The PDK used here is IHP SG13G2 with a modified .lib file: the timing, capacitance and power values were changed, while the .lef, .gds and wire RC files are unchanged. All results below are for the modified .lib, and differ from what the original PDK gives.

## src/rtl/mpt_walk_stage.sv

```systemverilog
// MPT walker stage: forwards PLB-hit transactions and performs a multi-level MPT table walk for misses.
// Optional saturating walk/fault counters are enabled by defining MPT_WALK_PERF_COUNTERS_EN.

package mpt_pkg;

  localparam int unsigned MPT_PPN_WIDTH = 44;
  localparam int unsigned MPT_SPA_WIDTH = 48;
  localparam int unsigned MPT_RPA_WIDTH = 64;

  typedef enum logic {
    MPT_WALKING_SKIP = 1'b0,
    MPT_WALKING_DO   = 1'b1
  } mpt_walking_e;

  typedef struct packed {
    logic [MPT_PPN_WIDTH-1:0] ppn;
  } mmpt_t;

  typedef struct packed {
    mpt_walking_e             walking;
    logic [1:0]               access_type;
    mmpt_t                    mmpt;
    logic [MPT_SPA_WIDTH-1:0] spa;
    logic [MPT_RPA_WIDTH-1:0] rpa;
  } mptw_transaction_t;

  localparam int unsigned MPTW_TRANSACTION_WIDTH = $bits(mptw_transaction_t);

endpackage

module mpt_walk_stage
  import mpt_pkg::*;
#(
  parameter int unsigned PIPELINE_SLAVE_DATA_WIDTH  = 32,
  parameter int unsigned PIPELINE_MASTER_DATA_WIDTH = 32,
  parameter int unsigned MEMORY_DATA_WIDTH          = 64,
  parameter int unsigned MEMORY_ADDR_WIDTH          = 64,
  parameter int unsigned WALK_LEVELS                = 3,
  parameter int unsigned LEVEL_IDX_WIDTH            = 9,
  parameter int unsigned PAGE_OFFSET_WIDTH          = 12
) (
  input  logic                                  clk_i,
  input  logic                                  rst_ni,
  input  logic                                  stage_slave_valid,
  output logic                                  stage_slave_ready,
  input  logic [PIPELINE_SLAVE_DATA_WIDTH-1:0]  stage_slave_data,
  output logic                                  stage_master_valid,
  input  logic                                  stage_master_ready,
  output logic [PIPELINE_MASTER_DATA_WIDTH-1:0] stage_master_data,
  output logic                                  walk_mem_req,
  input  logic                                  walk_mem_gnt,
  input  logic                                  walk_mem_valid,
  output logic [MEMORY_ADDR_WIDTH-1:0]          walk_mem_addr,
  input  logic [MEMORY_DATA_WIDTH-1:0]          walk_mem_rdata,
  output logic [MEMORY_DATA_WIDTH-1:0]          walk_mem_wdata,
  output logic                                  walk_mem_we,
  output logic [MEMORY_DATA_WIDTH/8-1:0]        walk_mem_be,
  input  logic                                  walk_mem_error
`ifdef MPT_WALK_PERF_COUNTERS_EN
  ,
  output logic [31:0]                           walk_count_o,
  output logic [31:0]                           fault_count_o
`endif
);

  localparam int unsigned TXN_W     = MPTW_TRANSACTION_WIDTH;
  localparam logic [1:0]  TOP_LEVEL = 2'(WALK_LEVELS - 1);

  typedef enum logic [1:0] {
    IDLE = 2'd0,
    REQ  = 2'd1,
    WAIT = 2'd2,
    OUT  = 2'd3
  } state_e;

  state_e                       state_q;
  logic                         slave_ready_q;
  logic                         master_valid_q;
  logic                         mem_req_q;
  logic [MEMORY_ADDR_WIDTH-1:0] mem_addr_q;
  logic [1:0]                   level_q;
  mptw_transaction_t            txn_q;

  mptw_transaction_t            slv_txn_s;
  logic                         entry_v_s;
  logic                         entry_leaf_s;
  logic                         entry_fault_s;
  logic [MPT_PPN_WIDTH-1:0]     entry_ppn_s;
  logic [1:0]                   next_level_s;

  // Table entry address: base of the current table plus the 8-byte slot selected by this level's SPA index.
  function automatic logic [MEMORY_ADDR_WIDTH-1:0] entry_addr_f(
    input logic [MPT_PPN_WIDTH-1:0] ppn,
    input logic [1:0]               lvl,
    input logic [MPT_SPA_WIDTH-1:0] spa
  );
    logic [LEVEL_IDX_WIDTH-1:0] idx;
    idx = LEVEL_IDX_WIDTH'(spa >> (PAGE_OFFSET_WIDTH + LEVEL_IDX_WIDTH * 32'(lvl)));
    entry_addr_f = (MEMORY_ADDR_WIDTH'(ppn) << PAGE_OFFSET_WIDTH)
                 + (MEMORY_ADDR_WIDTH'(idx) << 3);
  endfunction

  if (PIPELINE_SLAVE_DATA_WIDTH >= TXN_W) begin : g_slv_wide
    assign slv_txn_s = mptw_transaction_t'(stage_slave_data[TXN_W-1:0]);
  end else begin : g_slv_narrow
    assign slv_txn_s = mptw_transaction_t'({{(TXN_W-PIPELINE_SLAVE_DATA_WIDTH){1'b0}}, stage_slave_data});
  end

  if (PIPELINE_MASTER_DATA_WIDTH >= TXN_W) begin : g_mst_wide
    assign stage_master_data = {{(PIPELINE_MASTER_DATA_WIDTH-TXN_W){1'b0}}, txn_q};
  end else begin : g_mst_narrow
    assign stage_master_data = txn_q[PIPELINE_MASTER_DATA_WIDTH-1:0];
  end

  assign entry_v_s     = walk_mem_rdata[0];
  assign entry_leaf_s  = walk_mem_rdata[1];
  assign entry_ppn_s   = walk_mem_rdata[53:10];
  assign next_level_s  = level_q - 2'd1;
  // A non-leaf entry at the last level has nowhere to point, so it is treated like an invalid one.
  assign entry_fault_s = walk_mem_error | ~entry_v_s | (~entry_leaf_s & (level_q == 2'd0));

  // Walk FSM; every handshake and memory output is a register.
  always_ff @(posedge clk_i or negedge rst_ni) begin
    if (!rst_ni) begin
      state_q        <= IDLE;
      slave_ready_q  <= 1'b0;
      master_valid_q <= 1'b0;
      mem_req_q      <= 1'b0;
      mem_addr_q     <= '0;
      level_q        <= 2'd0;
      txn_q          <= '0;
    end else begin
      case (state_q)
        IDLE: begin
          if (!slave_ready_q) begin
            slave_ready_q <= 1'b1;
          end else if (stage_slave_valid) begin
            slave_ready_q <= 1'b0;
            txn_q         <= slv_txn_s;
            if (slv_txn_s.walking == MPT_WALKING_DO) begin
              txn_q.walking <= MPT_WALKING_SKIP;
              level_q       <= TOP_LEVEL;
              mem_req_q     <= 1'b1;
              mem_addr_q    <= entry_addr_f(slv_txn_s.mmpt.ppn, TOP_LEVEL, slv_txn_s.spa);
              state_q       <= REQ;
            end else begin
              master_valid_q <= 1'b1;
              state_q        <= OUT;
            end
          end
        end
        REQ: begin
          if (walk_mem_gnt) begin
            mem_req_q <= 1'b0;
            state_q   <= WAIT;
          end
        end
        WAIT: begin
          if (walk_mem_valid) begin
            if (entry_fault_s) begin
              txn_q.rpa      <= '0;
              master_valid_q <= 1'b1;
              state_q        <= OUT;
            end else if (entry_leaf_s) begin
              txn_q.rpa      <= MPT_RPA_WIDTH'(walk_mem_rdata);
              master_valid_q <= 1'b1;
              state_q        <= OUT;
            end else begin
              level_q    <= next_level_s;
              mem_req_q  <= 1'b1;
              mem_addr_q <= entry_addr_f(entry_ppn_s, next_level_s, txn_q.spa);
              state_q    <= REQ;
            end
          end
        end
        OUT: begin
          if (stage_master_ready) begin
            master_valid_q <= 1'b0;
            slave_ready_q  <= 1'b1;
            state_q        <= IDLE;
          end
        end
        default: begin
          state_q        <= IDLE;
          slave_ready_q  <= 1'b0;
          master_valid_q <= 1'b0;
          mem_req_q      <= 1'b0;
        end
      endcase
    end
  end

  assign stage_slave_ready  = slave_ready_q;
  assign stage_master_valid = master_valid_q;
  assign walk_mem_req       = mem_req_q;
  assign walk_mem_addr      = mem_addr_q;
  assign walk_mem_wdata     = '0;
  assign walk_mem_we        = 1'b0;
  assign walk_mem_be        = {(MEMORY_DATA_WIDTH/8){1'b1}};

`ifdef MPT_WALK_PERF_COUNTERS_EN
  logic [31:0] walk_count_q;
  logic [31:0] fault_count_q;
  logic        walk_start_s;
  logic        fault_evt_s;

  assign walk_start_s = (state_q == IDLE) & slave_ready_q & stage_slave_valid
                      & (slv_txn_s.walking == MPT_WALKING_DO);
  assign fault_evt_s  = (state_q == WAIT) & walk_mem_valid & entry_fault_s;

  // Saturating walk and fault event counters.
  always_ff @(posedge clk_i or negedge rst_ni) begin
    if (!rst_ni) begin
      walk_count_q  <= 32'd0;
      fault_count_q <= 32'd0;
    end else begin
      if (walk_start_s && (walk_count_q != 32'hFFFF_FFFF)) begin
        walk_count_q <= walk_count_q + 32'd1;
      end
      if (fault_evt_s && (fault_count_q != 32'hFFFF_FFFF)) begin
        fault_count_q <= fault_count_q + 32'd1;
      end
    end
  end

  assign walk_count_o  = walk_count_q;
  assign fault_count_o = fault_count_q;
`endif

endmodule

```

## config.mk

```make
export PLATFORM = ihp-sg13g2
export DESIGN_NAME = mpt_walk_stage
export DESIGN_NICKNAME = d
export VERILOG_FILES = /design/src/rtl/mpt_walk_stage.sv
export SDC_FILE = /design/constraint.sdc
export NUM_CORES = 1
export LEC_CHECK = 0
export BUFFER_PORTS_ARGS = -buffer_cell sg13g2_buf_2
export CAP_MARGIN = 0
export CORE_MARGIN = 24
export CORE_UTILIZATION = 45
export DETAILED_ROUTE_END_ITERATION = 10
export GPL_ROUTABILITY_DRIVEN = 0
export LIB_FILES = /design/modified/sg13g2_stdcell_typ_1p20V_25C.lib
export MAX_ROUTING_LAYER = Metal4
export PLACE_DENSITY_LB_ADDON = 0.15
export SYNTH_ARGS = -nofsm -noshare
export SYNTH_HDL_FRONTEND = slang
export SYNTH_SLANG_ARGS = --single-unit
```

## constraint.sdc

```tcl
create_clock -name clk_i -period 1.3 [get_ports clk_i]
set_input_delay 0 -clock clk_i [delete_from_list [all_inputs] [get_ports clk_i]]
set_output_delay 0 -clock clk_i [all_outputs]
set_load 0.01 [all_outputs]
```

## ihp-sg13g2_excerpts/config.mk

```make
# Excerpt of ihp-sg13g2/config.mk
# The design's config.mk overrides what is set with ?=.
export DONT_USE_CELLS += \
sg13g2_lgcp_1 \
sg13g2_sighold \
sg13g2_slgcp_1 \
sg13g2_dfrbp_2
export MIN_ROUTING_LAYER    ?= Metal2
export MAX_ROUTING_LAYER    ?= Metal5
```

## ihp-sg13g2_excerpts/tech.lef

```lef
# Excerpt of ihp-sg13g2/lef/sg13g2_tech.lef
LAYER Metal1
  TYPE ROUTING ;
  DIRECTION HORIZONTAL ;
  PITCH 0.42 ;
  WIDTH 0.16 ;
END Metal1
LAYER Metal2
  TYPE ROUTING ;
  DIRECTION VERTICAL ;
  PITCH 0.48 ;
  WIDTH 0.20 ;
END Metal2
LAYER Metal3
  TYPE ROUTING ;
  DIRECTION HORIZONTAL ;
  PITCH 0.42 ;
  WIDTH 0.20 ;
END Metal3
LAYER Metal4
  TYPE ROUTING ;
  DIRECTION VERTICAL ;
  PITCH 0.48 ;
  WIDTH 0.20 ;
END Metal4
LAYER Metal5
  TYPE ROUTING ;
  DIRECTION HORIZONTAL ;
  PITCH 0.42 ;
  WIDTH 0.20 ;
END Metal5
# Excerpt of ihp-sg13g2/lef/sg13g2_stdcell.lef
SITE CoreSite
  CLASS CORE ;
  SIZE 0.48 BY 3.78 ;
END CoreSite
```

## ihp-sg13g2_excerpts/setRC.tcl

```tcl
# Excerpt of ihp-sg13g2/setRC.tcl
# Resistance in kohm and capacitance in pF, per um of wire. Final timing uses extracted values instead.
set_layer_rc -layer Metal2 -resistance 2.53519E-03 -capacitance 1.69121E-04
set_layer_rc -layer Metal3 -resistance 1.54329E-03 -capacitance 1.82832E-04
set_layer_rc -layer Metal4 -resistance 6.31424E-04 -capacitance 1.66454E-04
set_layer_rc -layer Metal5 -resistance 6.84051E-04 -capacitance 8.57431E-05
set_wire_rc -signal -resistance 2.07259E-03 -capacitance 1.73072E-04
set_wire_rc -clock -resistance 2.48603E-03 -capacitance 1.44812E-04
```

## ihp-sg13g2_excerpts/modified/cells.lib

```liberty
/* Modified .lib (not the original IHP SG13G2 values) */
/* An excerpt, not the whole library; the values are the modified ones that the flow read. It holds,
   for a selection of cell families, the type with the most instances after synthesis (run 1). Some
   cells of the worst setup path after synthesis (run 1) are included. Some of that path's arcs have
   their delay table, with only the index points near the path's slews and loads. Where several
   tables fit an arc's edges, the slowest sets its delay; tables that set no delay on this path are
   left out. The other tables are samples, cut to their first index points. Everything else is left
   out. */
/* /design/modified/sg13g2_stdcell_typ_1p20V_25C.lib (modified) */
library (sg13g2_stdcell_typ_1p20V_25C) {
  delay_model : table_lookup;
  capacitive_load_unit (1,pf);
  leakage_power_unit : "1pW";
  time_unit : "1ns";
  voltage_unit : "1V";
  input_threshold_pct_fall : 50;
  input_threshold_pct_rise : 50;
  nom_voltage : 1.2;
  output_threshold_pct_fall : 50;
  output_threshold_pct_rise : 50;
  slew_lower_threshold_pct_fall : 20;
  slew_lower_threshold_pct_rise : 20;
  slew_upper_threshold_pct_fall : 80;
  slew_upper_threshold_pct_rise : 80;
  power_lut_template (POWER_7x7ds1) {
    variable_1 : input_transition_time;
    variable_2 : total_output_net_capacitance;
  }
  lu_table_template (TIMING_DELAY_7x7ds1) {
    variable_1 : input_net_transition;
    variable_2 : total_output_net_capacitance;
  }
  power_lut_template (passive_POWER_7x1ds1) {
    variable_1 : input_transition_time;
  }
  cell (sg13g2_a21oi_1) {
    area : 9.072;
    cell_leakage_power : 119.056;
    pin (Y) {
      direction : "output";
      function : "!((A1*A2)+B1)";
      max_capacitance : 0.3;
      timing () {
        related_pin : "A1";
        timing_sense : negative_unate;
        timing_type : combinational;
        cell_rise (TIMING_DELAY_7x7ds1) {
          index_1 ("0.0186, 0.0966");
          index_2 ("0.001, 0.0234, 0.039");
          values ( \
            "0.0333062, 0.126879, 0.190803", \
            "0.0515799, 0.149925, 0.214149" \
          );
        }
      }
    }
    pin (A1) {
      direction : "input";
      capacitance : 0.0036167;
    }
    pin (A2) {
      direction : "input";
      capacitance : 0.00365939;
    }
    pin (B1) {
      direction : "input";
      capacitance : 0.00345395;
    }
  }
  cell (sg13g2_and2_1) {
    area : 9.072;
    cell_leakage_power : 103.208;
    pin (X) {
      direction : "output";
      function : "(A*B)";
      max_capacitance : 0.3;
      timing () {
        related_pin : "B";
        timing_sense : positive_unate;
        timing_type : combinational;
        cell_rise (TIMING_DELAY_7x7ds1) {
          index_1 ("0.0186, 0.0966");
          index_2 ("0.001, 0.0234");
          values ( \
            "0.0432273, 0.0852213", \
            "0.062087, 0.104563" \
          );
        }
      }
    }
    pin (A) {
      direction : "input";
      capacitance : 0.00259341;
    }
    pin (B) {
      direction : "input";
      capacitance : 0.00258684;
    }
  }
  cell (sg13g2_buf_1) {
    area : 7.2576;
    cell_leakage_power : 110.317;
    pin (X) {
      direction : "output";
      function : "A";
      max_capacitance : 0.3;
      internal_power () {
        related_pin : "A";
        rise_power (POWER_7x7ds1) {
          index_1 ("0.0186, 0.0966");
          index_2 ("0.001, 0.0234, 0.039");
          values ( \
            "0.00754303, 0.00808423, 0.00807033", \
            "0.00718483, 0.00762843, 0.0077298" \
          );
        }
      }
    }
    pin (A) {
      direction : "input";
      capacitance : 0.0027387;
    }
  }
  cell (sg13g2_buf_2) {
    area : 9.072;
    pin (X) {
      direction : "output";
      function : "A";
      max_capacitance : 0.6;
      timing () {
        related_pin : "A";
        timing_sense : positive_unate;
        timing_type : combinational;
        cell_rise (TIMING_DELAY_7x7ds1) {
          index_1 ("0.0186, 0.0966, 0.174");
          index_2 ("0.001, 0.0468, 0.078");
          values ( \
            "0.0549469, 0.123678, 0.166568", \
            "0.0916382, 0.161429, 0.204271", \
            "0.115378, 0.18662, 0.229529" \
          );
        }
      }
    }
    pin (A) {
      direction : "input";
      capacitance : 0.0031693;
    }
  }
  cell (sg13g2_dfrbpq_1) {
    area : 48.9888;
    cell_leakage_power : 479.885;
    pin (Q) {
      direction : "output";
      function : "IQ";
      max_capacitance : 0.3;
      timing () {
        related_pin : "CLK";
        timing_sense : non_unate;
        timing_type : rising_edge;
        cell_rise (TIMING_DELAY_7x7ds1) {
          index_1 ("0.0186, 0.0966");
          index_2 ("0.001, 0.0234");
          values ( \
            "0.162564, 0.230418", \
            "0.201638, 0.27009" \
          );
        }
      }
    }
    pin (CLK) {
      direction : "input";
      capacitance : 0.00232653;
      internal_power () {
        rise_power (passive_POWER_7x1ds1) {
          index_1 ("0.0186, 0.0966, 0.174");
          values ( \
            "0.0119305, 0.0115133, 0.0115419" \
          );
        }
      }
    }
    pin (D) {
      direction : "input";
      capacitance : 0.00119248;
    }
    pin (RESET_B) {
      direction : "input";
      capacitance : 0.00427279;
    }
    ff (IQ,IQN) {
      clear : "RESET_B'";
      clocked_on : "CLK";
      next_state : "D";
    }
  }
  cell (sg13g2_inv_1) {
    area : 5.4432;
    cell_leakage_power : 51.6626;
    pin (Y) {
      direction : "output";
      function : "!(A)";
      max_capacitance : 0.3;
      timing () {
        related_pin : "A";
        timing_sense : negative_unate;
        timing_type : combinational;
        cell_rise (TIMING_DELAY_7x7ds1) {
          index_1 ("0.0186, 0.0966");
          index_2 ("0.001, 0.0234, 0.039");
          values ( \
            "0.020976, 0.0865948, 0.1307", \
            "0.0406301, 0.129927, 0.175789" \
          );
        }
      }
    }
    pin (A) {
      direction : "input";
      capacitance : 0.00289612;
    }
  }
  cell (sg13g2_mux2_1) {
    area : 18.144;
    cell_leakage_power : 145.34;
    pin (X) {
      direction : "output";
      function : "(!S*A0)+(S*A1)";
      max_capacitance : 0.3;
      timing () {
        related_pin : "S";
        timing_sense : negative_unate;
        timing_type : combinational;
        when : "(A0 * !A1)";
        cell_fall (TIMING_DELAY_7x7ds1) {
          index_1 ("0.0186, 0.0966, 0.174");
          index_2 ("0.001, 0.0234");
          values ( \
            "0.120588, 0.178075", \
            "0.149633, 0.207057", \
            "0.168141, 0.225463" \
          );
        }
      }
      internal_power () {
        related_pin : "S";
        rise_power (POWER_7x7ds1) {
          index_1 ("0.0186, 0.0966, 0.174");
          index_2 ("0.001, 0.0234, 0.039");
          values ( \
            "0.00962138, 0.0100248, 0.010054", \
            "0.00952456, 0.00990753, 0.00996944", \
            "0.00949148, 0.00979941, 0.00986471" \
          );
        }
      }
    }
    pin (A0) {
      direction : "input";
      capacitance : 0.00342008;
    }
    pin (A1) {
      direction : "input";
      capacitance : 0.00354807;
    }
    pin (S) {
      direction : "input";
      capacitance : 0.00621188;
    }
  }
  cell (sg13g2_nand2_1) {
    area : 7.2576;
    cell_leakage_power : 86.1203;
    pin (Y) {
      direction : "output";
      function : "!(A*B)";
      max_capacitance : 0.3;
      timing () {
        related_pin : "A";
        timing_sense : negative_unate;
        timing_type : combinational;
        cell_rise (TIMING_DELAY_7x7ds1) {
          index_1 ("0.0186, 0.0966, 0.174");
          index_2 ("0.001, 0.0234");
          values ( \
            "0.0143123, 0.054722", \
            "0.0275345, 0.0815932", \
            "0.034133, 0.102884" \
          );
        }
      }
    }
    pin (A) {
      direction : "input";
      capacitance : 0.0031168;
    }
    pin (B) {
      direction : "input";
      capacitance : 0.00321637;
    }
  }
  cell (sg13g2_nor3_1) {
    area : 9.072;
    cell_leakage_power : 96.0349;
    pin (Y) {
      direction : "output";
      function : "!(A+B+C)";
      max_capacitance : 0.3;
      timing () {
        related_pin : "C";
        timing_sense : negative_unate;
        timing_type : combinational;
        cell_rise (TIMING_DELAY_7x7ds1) {
          index_1 ("0.0186, 0.0966");
          index_2 ("0.001, 0.0234, 0.039");
          values ( \
            "0.0357305, 0.166337, 0.255136", \
            "0.0519532, 0.185458, 0.274606" \
          );
        }
      }
    }
    pin (A) {
      direction : "input";
      capacitance : 0.00249911;
    }
    pin (B) {
      direction : "input";
      capacitance : 0.00250848;
    }
    pin (C) {
      direction : "input";
      capacitance : 0.00240597;
    }
  }
  cell (sg13g2_o21ai_1) {
    area : 9.072;
    cell_leakage_power : 110.177;
    pin (Y) {
      direction : "output";
      function : "!((A1+A2)*B1)";
      max_capacitance : 0.3;
      timing () {
        related_pin : "A2";
        timing_sense : negative_unate;
        timing_type : combinational;
        cell_fall (TIMING_DELAY_7x7ds1) {
          index_1 ("0.0186, 0.0966");
          index_2 ("0.001, 0.0234");
          values ( \
            "0.022807, 0.0775303", \
            "0.036288, 0.0978698" \
          );
        }
      }
    }
    pin (A1) {
      direction : "input";
      capacitance : 0.00357384;
    }
    pin (A2) {
      direction : "input";
      capacitance : 0.00354104;
    }
    pin (B1) {
      direction : "input";
      capacitance : 0.00340221;
    }
  }
  cell (sg13g2_or3_1) {
    area : 12.7008;
    cell_leakage_power : 71.9346;
    pin (X) {
      direction : "output";
      function : "(A+B+C)";
      max_capacitance : 0.3;
      timing () {
        related_pin : "A";
        timing_sense : positive_unate;
        timing_type : combinational;
        cell_rise (TIMING_DELAY_7x7ds1) {
          index_1 ("0.0186, 0.0966, 0.174");
          index_2 ("0.001, 0.0234, 0.039");
          values ( \
            "0.0445439, 0.0912159, 0.121376", \
            "0.072755, 0.119699, 0.149831", \
            "0.0919349, 0.139633, 0.169739" \
          );
        }
      }
    }
    pin (A) {
      direction : "input";
      capacitance : 0.0022051;
    }
    pin (B) {
      direction : "input";
      capacitance : 0.00214849;
    }
    pin (C) {
      direction : "input";
      capacitance : 0.00204262;
    }
  }
  cell (sg13g2_tiehi) {
    area : 7.2576;
    cell_leakage_power : 34.8397;
    pin (L_HI) {
      direction : "output";
      function : "1";
    }
  }
  cell (sg13g2_xor2_1) {
    area : 14.5152;
    cell_leakage_power : 127.524;
    pin (X) {
      direction : "output";
      function : "(A^B)";
      max_capacitance : 0.3;
      timing () {
        related_pin : "A";
        timing_sense : non_unate;
        timing_type : combinational;
        cell_rise (TIMING_DELAY_7x7ds1) {
          index_1 ("0.0186, 0.0966, 0.174");
          index_2 ("0.001, 0.0234");
          values ( \
            "0.0428701, 0.139187", \
            "0.0637579, 0.16335", \
            "0.0765405, 0.18369" \
          );
        }
      }
    }
    pin (A) {
      direction : "input";
      capacitance : 0.00608999;
    }
    pin (B) {
      direction : "input";
      capacitance : 0.00544375;
    }
  }
}
```

(results with the modified .lib)
Cells and area after synthesis (run 1), for the excerpt's cell types
{"cell_type": "buf_1", "n": 96, "area_um2": 696.7}
{"cell_type": "dfrbpq_1", "n": 83, "area_um2": 4066.1}
{"cell_type": "mux2_1", "n": 77, "area_um2": 1397.1}
{"cell_type": "nand2_1", "n": 39, "area_um2": 283.0}
{"cell_type": "o21ai_1", "n": 34, "area_um2": 308.4}
{"cell_type": "inv_1", "n": 32, "area_um2": 174.2}
{"cell_type": "a21oi_1", "n": 4, "area_um2": 36.3}
{"cell_type": "buf_2", "n": 3, "area_um2": 27.2}
{"cell_type": "and2_1", "n": 2, "area_um2": 18.1}
{"cell_type": "nor3_1", "n": 2, "area_um2": 18.1}
{"cell_type": "xor2_1", "n": 1, "area_um2": 14.5}
{"cell_type": "or3_1", "n": 1, "area_um2": 12.7}
{"cell_type": "tiehi", "n": 1, "area_um2": 7.3}
{"cell_type": "types not in the excerpt (10)", "n": 26, "area_um2": 390.1}
{"cell_type": "total", "n": 401, "area_um2": 7449.9}

Slew, load and delay along the worst setup path after synthesis (run 1)
Ideal clock, no wire load.
{"block": "synth_launch", "path_type": "flip-flop to flip-flop", "launch_clock_arrival_ns": 0.0000}
{"cell_type": "dfrbpq_1", "arc": "CLK to Q", "edge_in_out": "rise to rise", "input_slew_ns": 0.0000, "fanout": 3, "load_pF": 0.0162, "arc_delay_ns": 0.1991}
{"cell_type": "and2_1", "arc": "B to X", "edge_in_out": "rise to rise", "input_slew_ns": 0.0784, "fanout": 2, "load_pF": 0.0073, "arc_delay_ns": 0.0696}
{"cell_type": "o21ai_1", "arc": "A2 to Y", "edge_in_out": "rise to fall", "input_slew_ns": 0.0270, "fanout": 4, "load_pF": 0.0109, "arc_delay_ns": 0.0489}
{"cell_type": "nor3_1", "arc": "C to Y", "edge_in_out": "fall to rise", "input_slew_ns": 0.0517, "fanout": 1, "load_pF": 0.0032, "arc_delay_ns": 0.0557}
{"cell_type": "buf_2", "arc": "A to X", "edge_in_out": "rise to rise", "input_slew_ns": 0.0552, "fanout": 5, "load_pF": 0.0236, "arc_delay_ns": 0.1064}
{"cell_type": "buf_2", "arc": "A to X", "edge_in_out": "rise to rise", "input_slew_ns": 0.0588, "fanout": 10, "load_pF": 0.0627, "arc_delay_ns": 0.1650}
{"cell_type": "mux2_1", "arc": "S to X", "edge_in_out": "rise to fall", "input_slew_ns": 0.1336, "fanout": 1, "load_pF": 0.0012, "arc_delay_ns": 0.1590}
{"block": "synth_capture", "arrival_ns": 0.8037, "t_required_ns": 1.1750, "path_slack_ns": 0.3714}

(results with the modified .lib)
==> results.md, run 1 <==
- Status: finished with violations
- Failing checks: fanout limit
- Routed Antenna Nets: 0
- Worst skew pair latency: 0.35 ns
- Post-synthesis xor/xnor area fraction: 0.195%
- Die Span X: 177 µm
- Compound-Gate Fraction of Synth Area: 4.77%
- Die area: 31,200 µm²
- Max-slew violation count: 0
- DP HPWL: 16.5 mm
- Clk buf depth: 2
- Largest net degree at the start of global routing: 17
- Vias: 3,525
- Worst Hold Class: in2reg
- Num ports: 275
- Htree depth: 4
- GRT Metal4 Usage: 0.653%
- Synth top area cells: dfrbpq_1, mux2_1, buf_1
- Post-CTS Setup Bufs: 0
- Main synth FF type: dfrbpq_1
- Crit path time final: 1.24 ns
- # port buffers: 171
- Gr busiest metal: Metal2
- Core Rows: 33
- Clock-pin slew on the worst setup and hold paths: 0.04 ns
- Hold Vio Cnt, Final: 0
- DR iter-0 viols: 169
- Final setup margin: 0.0554 ns
- Initial antenna violation count: 0
- Wirelength, routed: 22.8 mm
- Pre-antenna DRT Iters: 4
- Worst setup EP type: flop
- Headroom to the max-slew limit: 91.2%
- Area Overhead vs Synth: 49.8%
- Die H: 177 µm
- CTS Root Cell: buf_4
- Ys Warns: 2
- Hold endpoint: walk_mem_addr[21]$_DFFE_PN0P_
- Synth Register Bits: 83
- Cell Count Post-Placement: 597
- WP data arrival: 1.48 ns
- Setup Crit Path Kind: in2reg
- Simple-gate share of the synthesized area: 6.14%
- CTS Sinks: 83
- Total grt overflow: 0
- Avg WL per Cell: 31.5 µm
- Post-synthesis sequential area ratio: 54.6%
- CTS tree: done
- Placed cell area: 9070 µm²
- Area of the mapped netlist: 7450 µm²
- Setup Skew: 0.00237 ns
- Metal3 usage in global routing: 14.4%
- DRC: 0
- Post-Layout Cell Count: 725
- Number of diodes: 0
- Synth unique cells: 23
- Min-delay src: walk_mem_error
- Worst setup SP type: input port
- GRT Resource Usage Total: 13.6%
- Worst R2R Path Depth: 5
- Reg-to-reg startpoint: state_q[0]$_DFFE_PN0P_
- Lkg Pwr: 0.298 µW
- Initial Utilization: 46.4%
- End of the worst register-to-register path: walk_mem_addr[18]$_DFFE_PN0P_
- Design area: 11,200 µm²
- Share of layout cells above drive strength 1: 27.9%
- Metal2 Use GR: 25.4%
- Slew of the pin with the lowest slew margin: 0.222 ns
- R2R Setup Slk: 0.08 ns
- Cells after synthesis: 401
- Max-fanout violation count: 1
- Nets@finish: 817
- Vias in the first global route: 3,974
- Max IR drop VDD: 7.64 mV
- Critical path peak fanout: 3
- First-pass GRT wire length: 32.6 mm
- Core Util, Final: 69.6%
- WP data required: 1.53 ns
- RSZ-0062 raised after global routing: no
- Total CTS buffers: 17
- Period utilization: 95.7%
- Tap Count: 0
- Number of vias per cell: 4.86
- WHS Path Cells: 5
- Post-synthesis mux area share: 18.8%
- Core Footprint: 16,000 µm²
- Worst slack at placement: 0.192 ns
- Largest family of logic cells by synthesized area: multiplexers
- Most area-hungry cell type in the Yosys netlist: dfrbpq_1
- Max_cap viols: 0
- Final setup violation count: 0
- Mean area per synthesized cell: 18.6 µm²
- PD cells: 836 nW/µm²
- Top cell type's share of synthesized area: 54.6%
- Max Fclk: 803 MHz
- Total negative setup slack: 0 ns
layout by cell type, fill, tap and decap left out:
cell type        n
buf_8           18
dfrbpq_1        82
inv_1           32
nor3_1           2
buf_4            2
nand2b_1         6
or3_1            1
dfrbpq_2         1
tielo           85
dlygate4sd3_1   98
mux2_1          77
a22oi_1          1
tiehi            8
a21oi_1          4
nor3_2           1
buf_1           47
and2_1           2
nor2_1           2
buf_2          179
o21ai_1         34
nor4_2           1
nand2_1         39
xor2_1           1
nand3_1          1
or2_1            1
registers in the layout (all words and copies together), names as in the netlist:
name	cells
stage_slave_ready	1
level_q	2
stage_master_valid	1
walk_mem_addr	44
stage_master_data	32
state_q	2
walk_mem_req	1
area by class of cell:
cell class / instances / area (µm²)
timing repair buffer: 314 / 3530
fill: 724 / 4890
clock buffer: 30 / 486
multi-input combinational: 173 / 2220
sequential: 83 / 4070
tie: 93 / 675
inverter: 32 / 174
power by group:
| group | total, µW | switching (µW) | internal [µW] |
|---|---|---|---|
| logic | 2500 | 1090 | 1410 |
| registers | 4750 | 208 | 4540 |
| clock network | 2070 | 696 | 1380 |
| total | 9330 | 2000 | 7330 |
synth_stat cells (2+ instances only):
master and count:
nor3_1 2, buf_4 4, buf_1 96, o21ai_1 34, nand2b_1 6, inv_1 32
nor2_1 2, mux2_1 77, buf_8 8, dfrbpq_1 83, nand2_1 39, a21oi_1 4
and2_1 2, buf_2 3
worst max path at each step:
stage	start	cells after the start	end
final	walk_mem_rdata[0]	8	state_q[1]$_DFFE_PN0P_
after global routing	state_q[1]$_DFFE_PN0P_	5	walk_mem_addr[18]$_DFFE_PN0P_
after CTS	state_q[1]$_DFFE_PN0P_	5	walk_mem_addr[18]$_DFFE_PN0P_
after detailed placement	state_q[1]$_DFFE_PN0P_	5	walk_mem_addr[54]$_DFFE_PN0P_
after global placement	state_q[1]$_DFFE_PN0P_	5	walk_mem_addr[12]$_DFFE_PN0P_
after floorplan	stage_slave_ready$_DFFE_PN0P_	6	stage_master_data[10]$_DFFE_PN0P_
kinds of logic after synthesis:
kind of cell | count (synthesis)
mux | 77
simple gates | 56
flops | 83
other cells | 2
compound gates | 39
buf+inv | 143
xor+xnor | 1
metrics by stage:
stage / hold slack, ns / total power [µW]
2_1_floorplan: 0.101 / 6140
3_3_place_gp: 0.181 / 6930
3_5_place_dp: 0.181 / 6980
4_1_cts: 0.0208 / 9340
5_1_grt: 0.0177 / 9710
6_report: 0.0227 / 9330
worst max-delay path, cell delays in order:
cell	delay (ns)
dlygate4sd3_1	0.34
buf_2	0.07
nand2b_1	0.06
dlygate4sd3_1	0.39
nor3_2	0.07
dlygate4sd3_1	0.40
o21ai_1	0.05
mux2_1	0.10
repair_timing:
item | CTS | global route
endpoints found under the hold margin | 82 | 0
hold buffers | 98 | 0
gates resized for setup | 0 | 2
setup endpoints to repair | 0 | 7
layer usage:
metal   routed length [µm]  share of wire, %  up-vias
Metal5                   0                 0        -
Metal1                   -                 -     1822
Metal2               12600                55     1629
Metal3                9560                42       74
Metal4                 690               3.0        0
Power figures use the tool's default switching activity.
==> inputs of run 2 (changes only) <==
--- a/config.mk
+++ b/config.mk
@@ -5,6 +5,7 @@
 export SDC_FILE = /design/constraint.sdc
 export NUM_CORES = 1
 export LEC_CHECK = 0
+export ABC_CLOCK_PERIOD_IN_PS = 1300
 export BUFFER_PORTS_ARGS = -buffer_cell sg13g2_buf_2
 export CAP_MARGIN = 0
 export CORE_MARGIN = 24
@@ -12,7 +13,6 @@
 export DETAILED_ROUTE_END_ITERATION = 10
 export GPL_ROUTABILITY_DRIVEN = 0
 export LIB_FILES = /design/modified/sg13g2_stdcell_typ_1p20V_25C.lib
-export MAX_ROUTING_LAYER = Metal4
 export PLACE_DENSITY_LB_ADDON = 0.15
 export SYNTH_ARGS = -nofsm -noshare
 export SYNTH_HDL_FRONTEND = slang
(results with the modified .lib)
==> results.md, run 2 (synthesis results as in run 1) <==
- DRC: 0 (unchanged)
- WP data arrival: 1.48 ns (about the same)
- Total CTS buffers: 17 (unchanged)
- Initial antenna violation count: 0 (unchanged)
- Reg power frac: 51.0% (about the same)
- Period utilization: 95.9% (was 95.7%)
- Vias: 3,542 (was 3,525)
- WP data required: 1.54 ns (was 1.53 ns)
- CTS Root Cell: buf_4 (unchanged)
- Hold Vio Cnt, Final: 0 (unchanged)
- Wirelength, routed: 22.9 mm (was 22.8 mm)
- Total grt overflow: 0 (unchanged)
- Setup Crit Path Kind: in2reg (unchanged)
- Post-CTS Setup Bufs: 0 (unchanged)
- Routed Antenna Nets: 0 (unchanged)
- Delay-heaviest family, CP: buffers and inverters (unchanged)
- Worst R2R Path Depth: 5 (unchanged)
- Worst setup SP type: input port (unchanged)
- Nets@finish: 817 (unchanged)
- Overall Power: 9320 µW (was 9330 µW)
- Tap Count: 0 (unchanged)
- R2R Setup Slk: 0.08 ns (about the same)
- Max-slew violation count: 0 (unchanged)
- First-pass GRT wire length: 32.6 mm (about the same)
- Lkg Pwr: 0.298 µW (about the same)
- CTS Sinks: 83 (unchanged)
- Status: finished with violations (unchanged)
- Number of vias per cell: 4.89 (was 4.86)
- Worst path cell trace: dlygate4sd3_1 -> buf_2 -> nand2b_1 -> dlygate4sd3_1 -> nor3_2 -> dlygate4sd3_1 -> o21ai_1 -> mux2_1 (unchanged)
- Footprint of the multi-input gates: 2220 µm² (unchanged)
- Die Span X: 177 µm (unchanged)
- Area Overhead vs Synth: 49.7% (was 49.8%)
- Worst Hold Class: in2reg (unchanged)
- End of the worst register-to-register path: walk_mem_addr[18]$_DFFE_PN0P_ (unchanged)
- DP HPWL: 16.5 mm (unchanged)
- Number of diodes: 0 (unchanged)
- P_sw: 2000 µW (about the same)
- RSZ-0062 raised after global routing: no (unchanged)
- Die area: 31,200 µm² (unchanged)
- Critical Path Max Stage Delay: 0.40 ns (about the same)
- Share of layout cells above drive strength 1: 27.9% (unchanged)
- Largest net degree at the start of global routing: 17 (unchanged)
- CP Depth: 8 (unchanged)
- Die H: 177 µm (unchanged)
- Core Rows: 33 (unchanged)
- Headroom to the max-slew limit: 90.7% (was 91.2%)
- DR WL Metal3: 9.55 mm (was 9.56 mm)
- Critical path peak fanout: 3 (unchanged)
- Critical Path Start: walk_mem_rdata[0] (unchanged)
- Routed Metal2 length: 12.6 mm (about the same)
- Avg WL per Cell: 31.6 µm (was 31.5 µm)
- Worst skew pair latency: 0.36 ns (was 0.35 ns)
- Crit path to: state_q[1]$_DFFE_PN0P_ (unchanged)
- Max-fanout violation count: 1 (unchanged)
- Number of fill cells: 726 (was 724)
- Reg-to-reg startpoint: state_q[1]$_DFFE_PN0P_ (was state_q[0]$_DFFE_PN0P_)
- Design area: 11,200 µm² (about the same)
- Clock share of power: 22.3% (was 22.2%)
- Total negative setup slack: 0 ns (unchanged)
- Bufs and invs on worst path: 4 (unchanged)
- GRT Resource Usage Total: 9.77% (was 13.6%)
- Clk buf depth: 2 (unchanged)
- Worst setup EP type: flop (unchanged)
- CTS tree: done (unchanged)
- Slew of the pin with the lowest slew margin: 0.232 ns (was 0.222 ns)
- Pre-antenna DRT Iters: 4 (unchanged)
- Post-Layout Cell Count: 725 (unchanged)
- Max Fclk: 802 MHz (was 803 MHz)
- Initial Utilization: 46.4% (unchanged)
- Core Footprint: 16,000 µm² (unchanged)
- Vias in the first global route: 3,925 (was 3,974)
- Max reg flops: 44 (unchanged)
- Num ports: 275 (unchanged)
- Switching Share: 21.5% (was 21.4%)
- DR iter-0 viols: 166 (was 169)
- Setup Skew: 0.00781 ns (was 0.00237 ns)
- Register area: 4070 µm² (unchanged)
- PD cells: 836 nW/µm² (about the same)
- Commonest cells after routing, fill and taps aside: buf_2, dlygate4sd3_1, tielo (unchanged)
- Clock-pin slew on the worst setup and hold paths: 0.04 ns (about the same)
- Metal4 routed WL: 694 µm (was 690 µm)
- Crit path time final: 1.25 ns (was 1.24 ns)
- Final setup violation count: 0 (unchanged)
- # port buffers: 171 (unchanged)
- Max_cap viols: 0 (unchanged)
- Placed cell area: 9070 µm² (unchanged)
- Most common cell type on the critical path: dlygate4sd3_1 (unchanged)
- Cell Count Post-Placement: 597 (unchanged)
- Logic pwr share: 26.6% (was 26.8%)
- Slowest-stage cell, CP: dlygate4sd3_1 (unchanged)
- Max IR drop VDD: 7.63 mV (was 7.64 mV)
- Leading cell type in the layout, fill and taps excluded: buf_2 (unchanged)
- Htree depth: 4 (unchanged)
- Int Pwr: 7320 µW (was 7330 µW)
- Failing checks: fanout limit (unchanged)
[run 2: changes by cell type in the layout (fill, tap and decap cells not counted)]
cell | before | now
buf_2 | 179 | 180
buf_4 | 2 | 1
[run 2: what timing repair did]
action                                  CTS  global route
endpoints found under the setup margin    0             4
hold buffers                             98             0
resized for setup                         0             1
endpoints found under the hold margin    82             0
[run 2: metrics by stage]
step	worst slack, ns	util, %	hold slack, ns
detailed placement	0.192	56.5	0.181
CTS	0.0201	69.5	0.0208
global route	0.00286	69.5	0.0235
finish	0.0536	69.5	0.0194
global placement	0.224	56.5	0.181
floorplan	0.371	-	0.101
[run 2: final cells by class]
type | instances | area share, %
Inverter | 32 | 1.56
Timing Repair Buffer | 314 | 31.6
Tie cell | 93 | 6.05
Multi-Input combinational cell | 173 | 19.9
Sequential cell | 83 | 36.5
Clock buffer | 30 | 4.36
[run 2: how the worst min path moves through the flow]
stage,cells after the start,start,endpoint,slack [ns]
after floorplan,0,rst_ni,level_q[0]$_DFFE_PN0P_,0.10
final,5,walk_mem_error,walk_mem_addr[21]$_DFFE_PN0P_,0.02
after detailed placement,2,walk_mem_rdata[48],walk_mem_addr[50]$_DFFE_PN0P_,0.18
after global placement,2,walk_mem_rdata[48],walk_mem_addr[50]$_DFFE_PN0P_,0.18
after CTS,5,walk_mem_error,walk_mem_addr[21]$_DFFE_PN0P_,0.02
after global routing,5,walk_mem_error,walk_mem_addr[21]$_DFFE_PN0P_,0.02
[run 2: worst register-to-register path, stage by stage, from the launching register on]
cell	delay, ns
dfrbpq_2	0.24
nand2b_1	0.07
nor4_2	0.14
buf_8	0.14
mux2_1	0.15
dlygate4sd3_1	0.38
[run 2: power by group through the flow]
stage | registers, µW | clock network (µW) | logic [µW]
global route | 4790 | 2220 | 2690
CTS | 4750 | 2110 | 2470
global placement | 4770 | 0 | 2160
floorplan | 4840 | 0 | 1300
finish | 4760 | 2080 | 2480
detailed placement | 4790 | 0 | 2200
[run 2: layer usage]
layer / part of all wire, % / up-vias / GRT usage [%]
Metal1: - / 1823 / -
Metal2: 55 / 1633 / 25.4
Metal3: 42 / 86 / 14.4
Metal4: 3.0 / 0 / 0.653
Metal5: 0 / - / 0
==> inputs of run 3 (changes only) <==
--- a/config.mk
+++ b/config.mk
@@ -10,6 +10,7 @@
 export CAP_MARGIN = 0
 export CORE_MARGIN = 24
 export CORE_UTILIZATION = 45
+export CTS_BUF_LIST = sg13g2_buf_16
 export DETAILED_ROUTE_END_ITERATION = 10
 export GPL_ROUTABILITY_DRIVEN = 0
 export LIB_FILES = /design/modified/sg13g2_stdcell_typ_1p20V_25C.lib
(results with the modified .lib)
==> results.md, run 3 (synthesis results as in run 1) <==
- Status: finished with violations (unchanged)
- Failing checks: fanout limit (unchanged)
- Routed Antenna Nets: 0 (unchanged)
- Num ports: 275 (unchanged)
- Final setup violation count: 0 (unchanged)
- Worst setup EP type: flop (unchanged)
- Die H: 177 µm (unchanged)
- Core Rows: 33 (unchanged)
- Core Footprint: 16,000 µm² (unchanged)
- Die Span X: 177 µm (unchanged)
- Leading cell type in the layout, fill and taps excluded: buf_2 (unchanged)
- Post-CTS Setup Bufs: 0 (unchanged)
- R2R Setup Slk: 0.19 ns (was 0.08 ns)
- Share of layout cells above drive strength 1: 29.1% (was 27.9%)
- P_sw: 2170 µW (was 2000 µW)
- Logic pwr share: 22.6% (was 26.6%)
- Worst skew pair latency: 0.22 ns (was 0.36 ns)
- Period utilization: 85.4% (was 95.9%)
- WP data required: 1.40 ns (was 1.54 ns)
- End of the worst register-to-register path: walk_mem_addr[15]$_DFFE_PN0P_ (was walk_mem_addr[18]$_DFFE_PN0P_)
- Total CTS buffers: 17 (unchanged)
- Initial antenna violation count: 0 (unchanged)
- DRC: 0 (unchanged)
- Max_cap viols: 0 (unchanged)
- Avg WL per Cell: 31.2 µm (was 31.6 µm)
- Post-Layout Cell Count: 691 (was 725)
- Worst setup SP type: flop (was input port)
- WP data arrival: 1.21 ns (was 1.48 ns)
- Reg-to-reg startpoint: state_q[1]$_DFFE_PN0P_ (unchanged)
- CTS tree: done (unchanged)
- Max-fanout violation count: 1 (unchanged)
- Setup Skew: 0.00465 ns (was 0.00781 ns)
- Slew of the pin with the lowest slew margin: 0.223 ns (was 0.232 ns)
- Number of vias per cell: 4.86 (was 4.89)
- Headroom to the max-slew limit: 91.1% (was 90.7%)
- Critical path peak fanout: 8 (was 3)
- PD cells: 964 nW/µm² (was 836 nW/µm²)
- # port buffers: 171 (unchanged)
- Number of fill cells: 747 (was 726)
- Area Overhead vs Synth: 47.0% (was 49.7%)
- Wirelength, routed: 21.5 mm (was 22.9 mm)
- Clock share of power: 32.3% (was 22.3%)
- Pre-antenna DRT Iters: 4 (unchanged)
- Max IR drop VDD: 9.66 mV (was 7.63 mV)
- Nets@finish: 783 (was 817)
- Max-slew violation count: 0 (unchanged)
- Hold endpoint: stage_master_data[21]$_DFFE_PN0P_ (was walk_mem_addr[21]$_DFFE_PN0P_)
- Total grt overflow: 0 (unchanged)
- Hold Slack: 0.0108 ns (was 0.0194 ns)
- Hold Vio Cnt, Final: 0 (unchanged)
- Reg power frac: 45.1% (was 51.0%)
- Crit path time final: 1.11 ns (was 1.25 ns)
- Switching Share: 20.6% (was 21.5%)
- Total negative setup slack: 0 ns (unchanged)
- Clock-pin slew on the worst setup and hold paths: 0.02 ns (was 0.04 ns)
- CTS Sinks: 83 (unchanged)
- Tap Count: 0 (unchanged)
- GRT Resource Usage Total: 9.16% (was 9.77%)
- Htree depth: 4 (unchanged)
- Max Fclk: 901 MHz (was 802 MHz)
- CTS Root Cell: buf_16 (was buf_4)
- Number of diodes: 0 (unchanged)
- Commonest cells after routing, fill and taps aside: buf_2, tielo, dfrbpq_1 (was buf_2, dlygate4sd3_1, tielo)
- Worst Hold Class: in2reg (unchanged)
- Clk buf depth: 2 (unchanged)
- First-pass GRT wire length: 30.5 mm (was 32.6 mm)
- Setup Crit Path Kind: reg2reg (was in2reg)
- Vias in the first global route: 3,758 (was 3,925)
- Vias: 3,355 (was 3,542)
- DR iter-0 viols: 127 (was 166)
- Initial Utilization: 46.4% (unchanged)
- RSZ-0062 raised after global routing: no (unchanged)
- Cell Count Post-Placement: 597 (unchanged)
- Min-delay src: stage_slave_data[21] (was walk_mem_error)
- Max reg flops: 44 (unchanged)
- Lkg Pwr: 0.302 µW (was 0.298 µW)
- Largest net degree at the start of global routing: 17 (unchanged)
- Int Pwr: 8390 µW (was 7320 µW)
- DP HPWL: 16.5 mm (unchanged)
- WHS Path Cells: 4 (was 5)
- Die area: 31,200 µm² (unchanged)
- Worst R2R Path Depth: 5 (unchanged)
==> run 3: changes by cell type in the layout (fill, tap and decap cells not counted) <==
cell           change
buf_1             -13
buf_16            +17
buf_4              -1
buf_8             -16
dfrbpq_1           +1
dfrbpq_2           -1
dlygate4sd3_1     -34
inv_1             +13
==> run 3: critical path: stages (launching register included) <==
cell      delay (ns)
dfrbpq_1        0.26
nand2b_1        0.08
nor4_2          0.17
buf_8           0.14
buf_2           0.17
mux2_1          0.17
==> run 3: how the worst max path moves through the flow <==
stage | slack, ns | to | from
floorplan | 0.37 | stage_master_data[10]$_DFFE_PN0P_ | stage_slave_ready$_DFFE_PN0P_
global placement | 0.22 | walk_mem_addr[12]$_DFFE_PN0P_ | state_q[1]$_DFFE_PN0P_
detailed placement | 0.19 | walk_mem_addr[54]$_DFFE_PN0P_ | state_q[1]$_DFFE_PN0P_
CTS | 0.20 | walk_mem_addr[54]$_DFFE_PN0P_ | state_q[1]$_DFFE_PN0P_
global route | 0.12 | stage_master_data[7]$_DFFE_PN0P_ | state_q[1]$_DFFE_PN0P_
finish | 0.19 | walk_mem_addr[15]$_DFFE_PN0P_ | state_q[1]$_DFFE_PN0P_
==> run 3: layer usage <==
layer / wire length (µm) / GRT usage [%] / vias to the layer above
Metal1: - / - / 1757
Metal2: 11900 / 23.5 / 1542
Metal3: 9200 / 13.9 / 56
Metal4: 478 / 0.363 / 0
Metal5: 0 / 0 / -
==> run 3: through the flow <==
| stage | power (µW) | cell area (µm²) | util, % | setup WS (ns) |
|---|---|---|---|---|
| floorplan | 6140 | 8110 | - | 0.371 |
| global placement | 6930 | 9070 | 56.5 | 0.224 |
| detailed placement | 6980 | 9070 | 56.5 | 0.192 |
| CTS | 10600 | 11000 | 68.3 | 0.200 |
| global route | 10900 | 11000 | 68.3 | 0.117 |
| finish | 10600 | 11000 | 68.3 | 0.190 |
==> run 3: area by class of cell <==
class	instances	area, µm²	area share [%]
inverters	32	174	1.59
tie cells	93	675	6.16
flip-flops and latches	83	4070	37.1
clock buffers	17	771	7.04
multi-input cells	173	2220	20.3
clock inverters	13	70.8	0.646
repair buffers	280	2970	27.1
==> run 3: timing repair <==
action	in CTS	in global routing
endpoints found under the hold margin	64	0
gates resized for setup	0	0
hold buffers	64	0
==> run 3: power groups by stage <==
stage | clock network, µW | registers [µW] | logic, µW
floorplan | 0 | 4840 | 1300
global placement | 0 | 4770 | 2160
detailed placement | 0 | 4790 | 2200
CTS | 3440 | 4760 | 2380
global route | 3550 | 4800 | 2580
finish | 3410 | 4760 | 2390
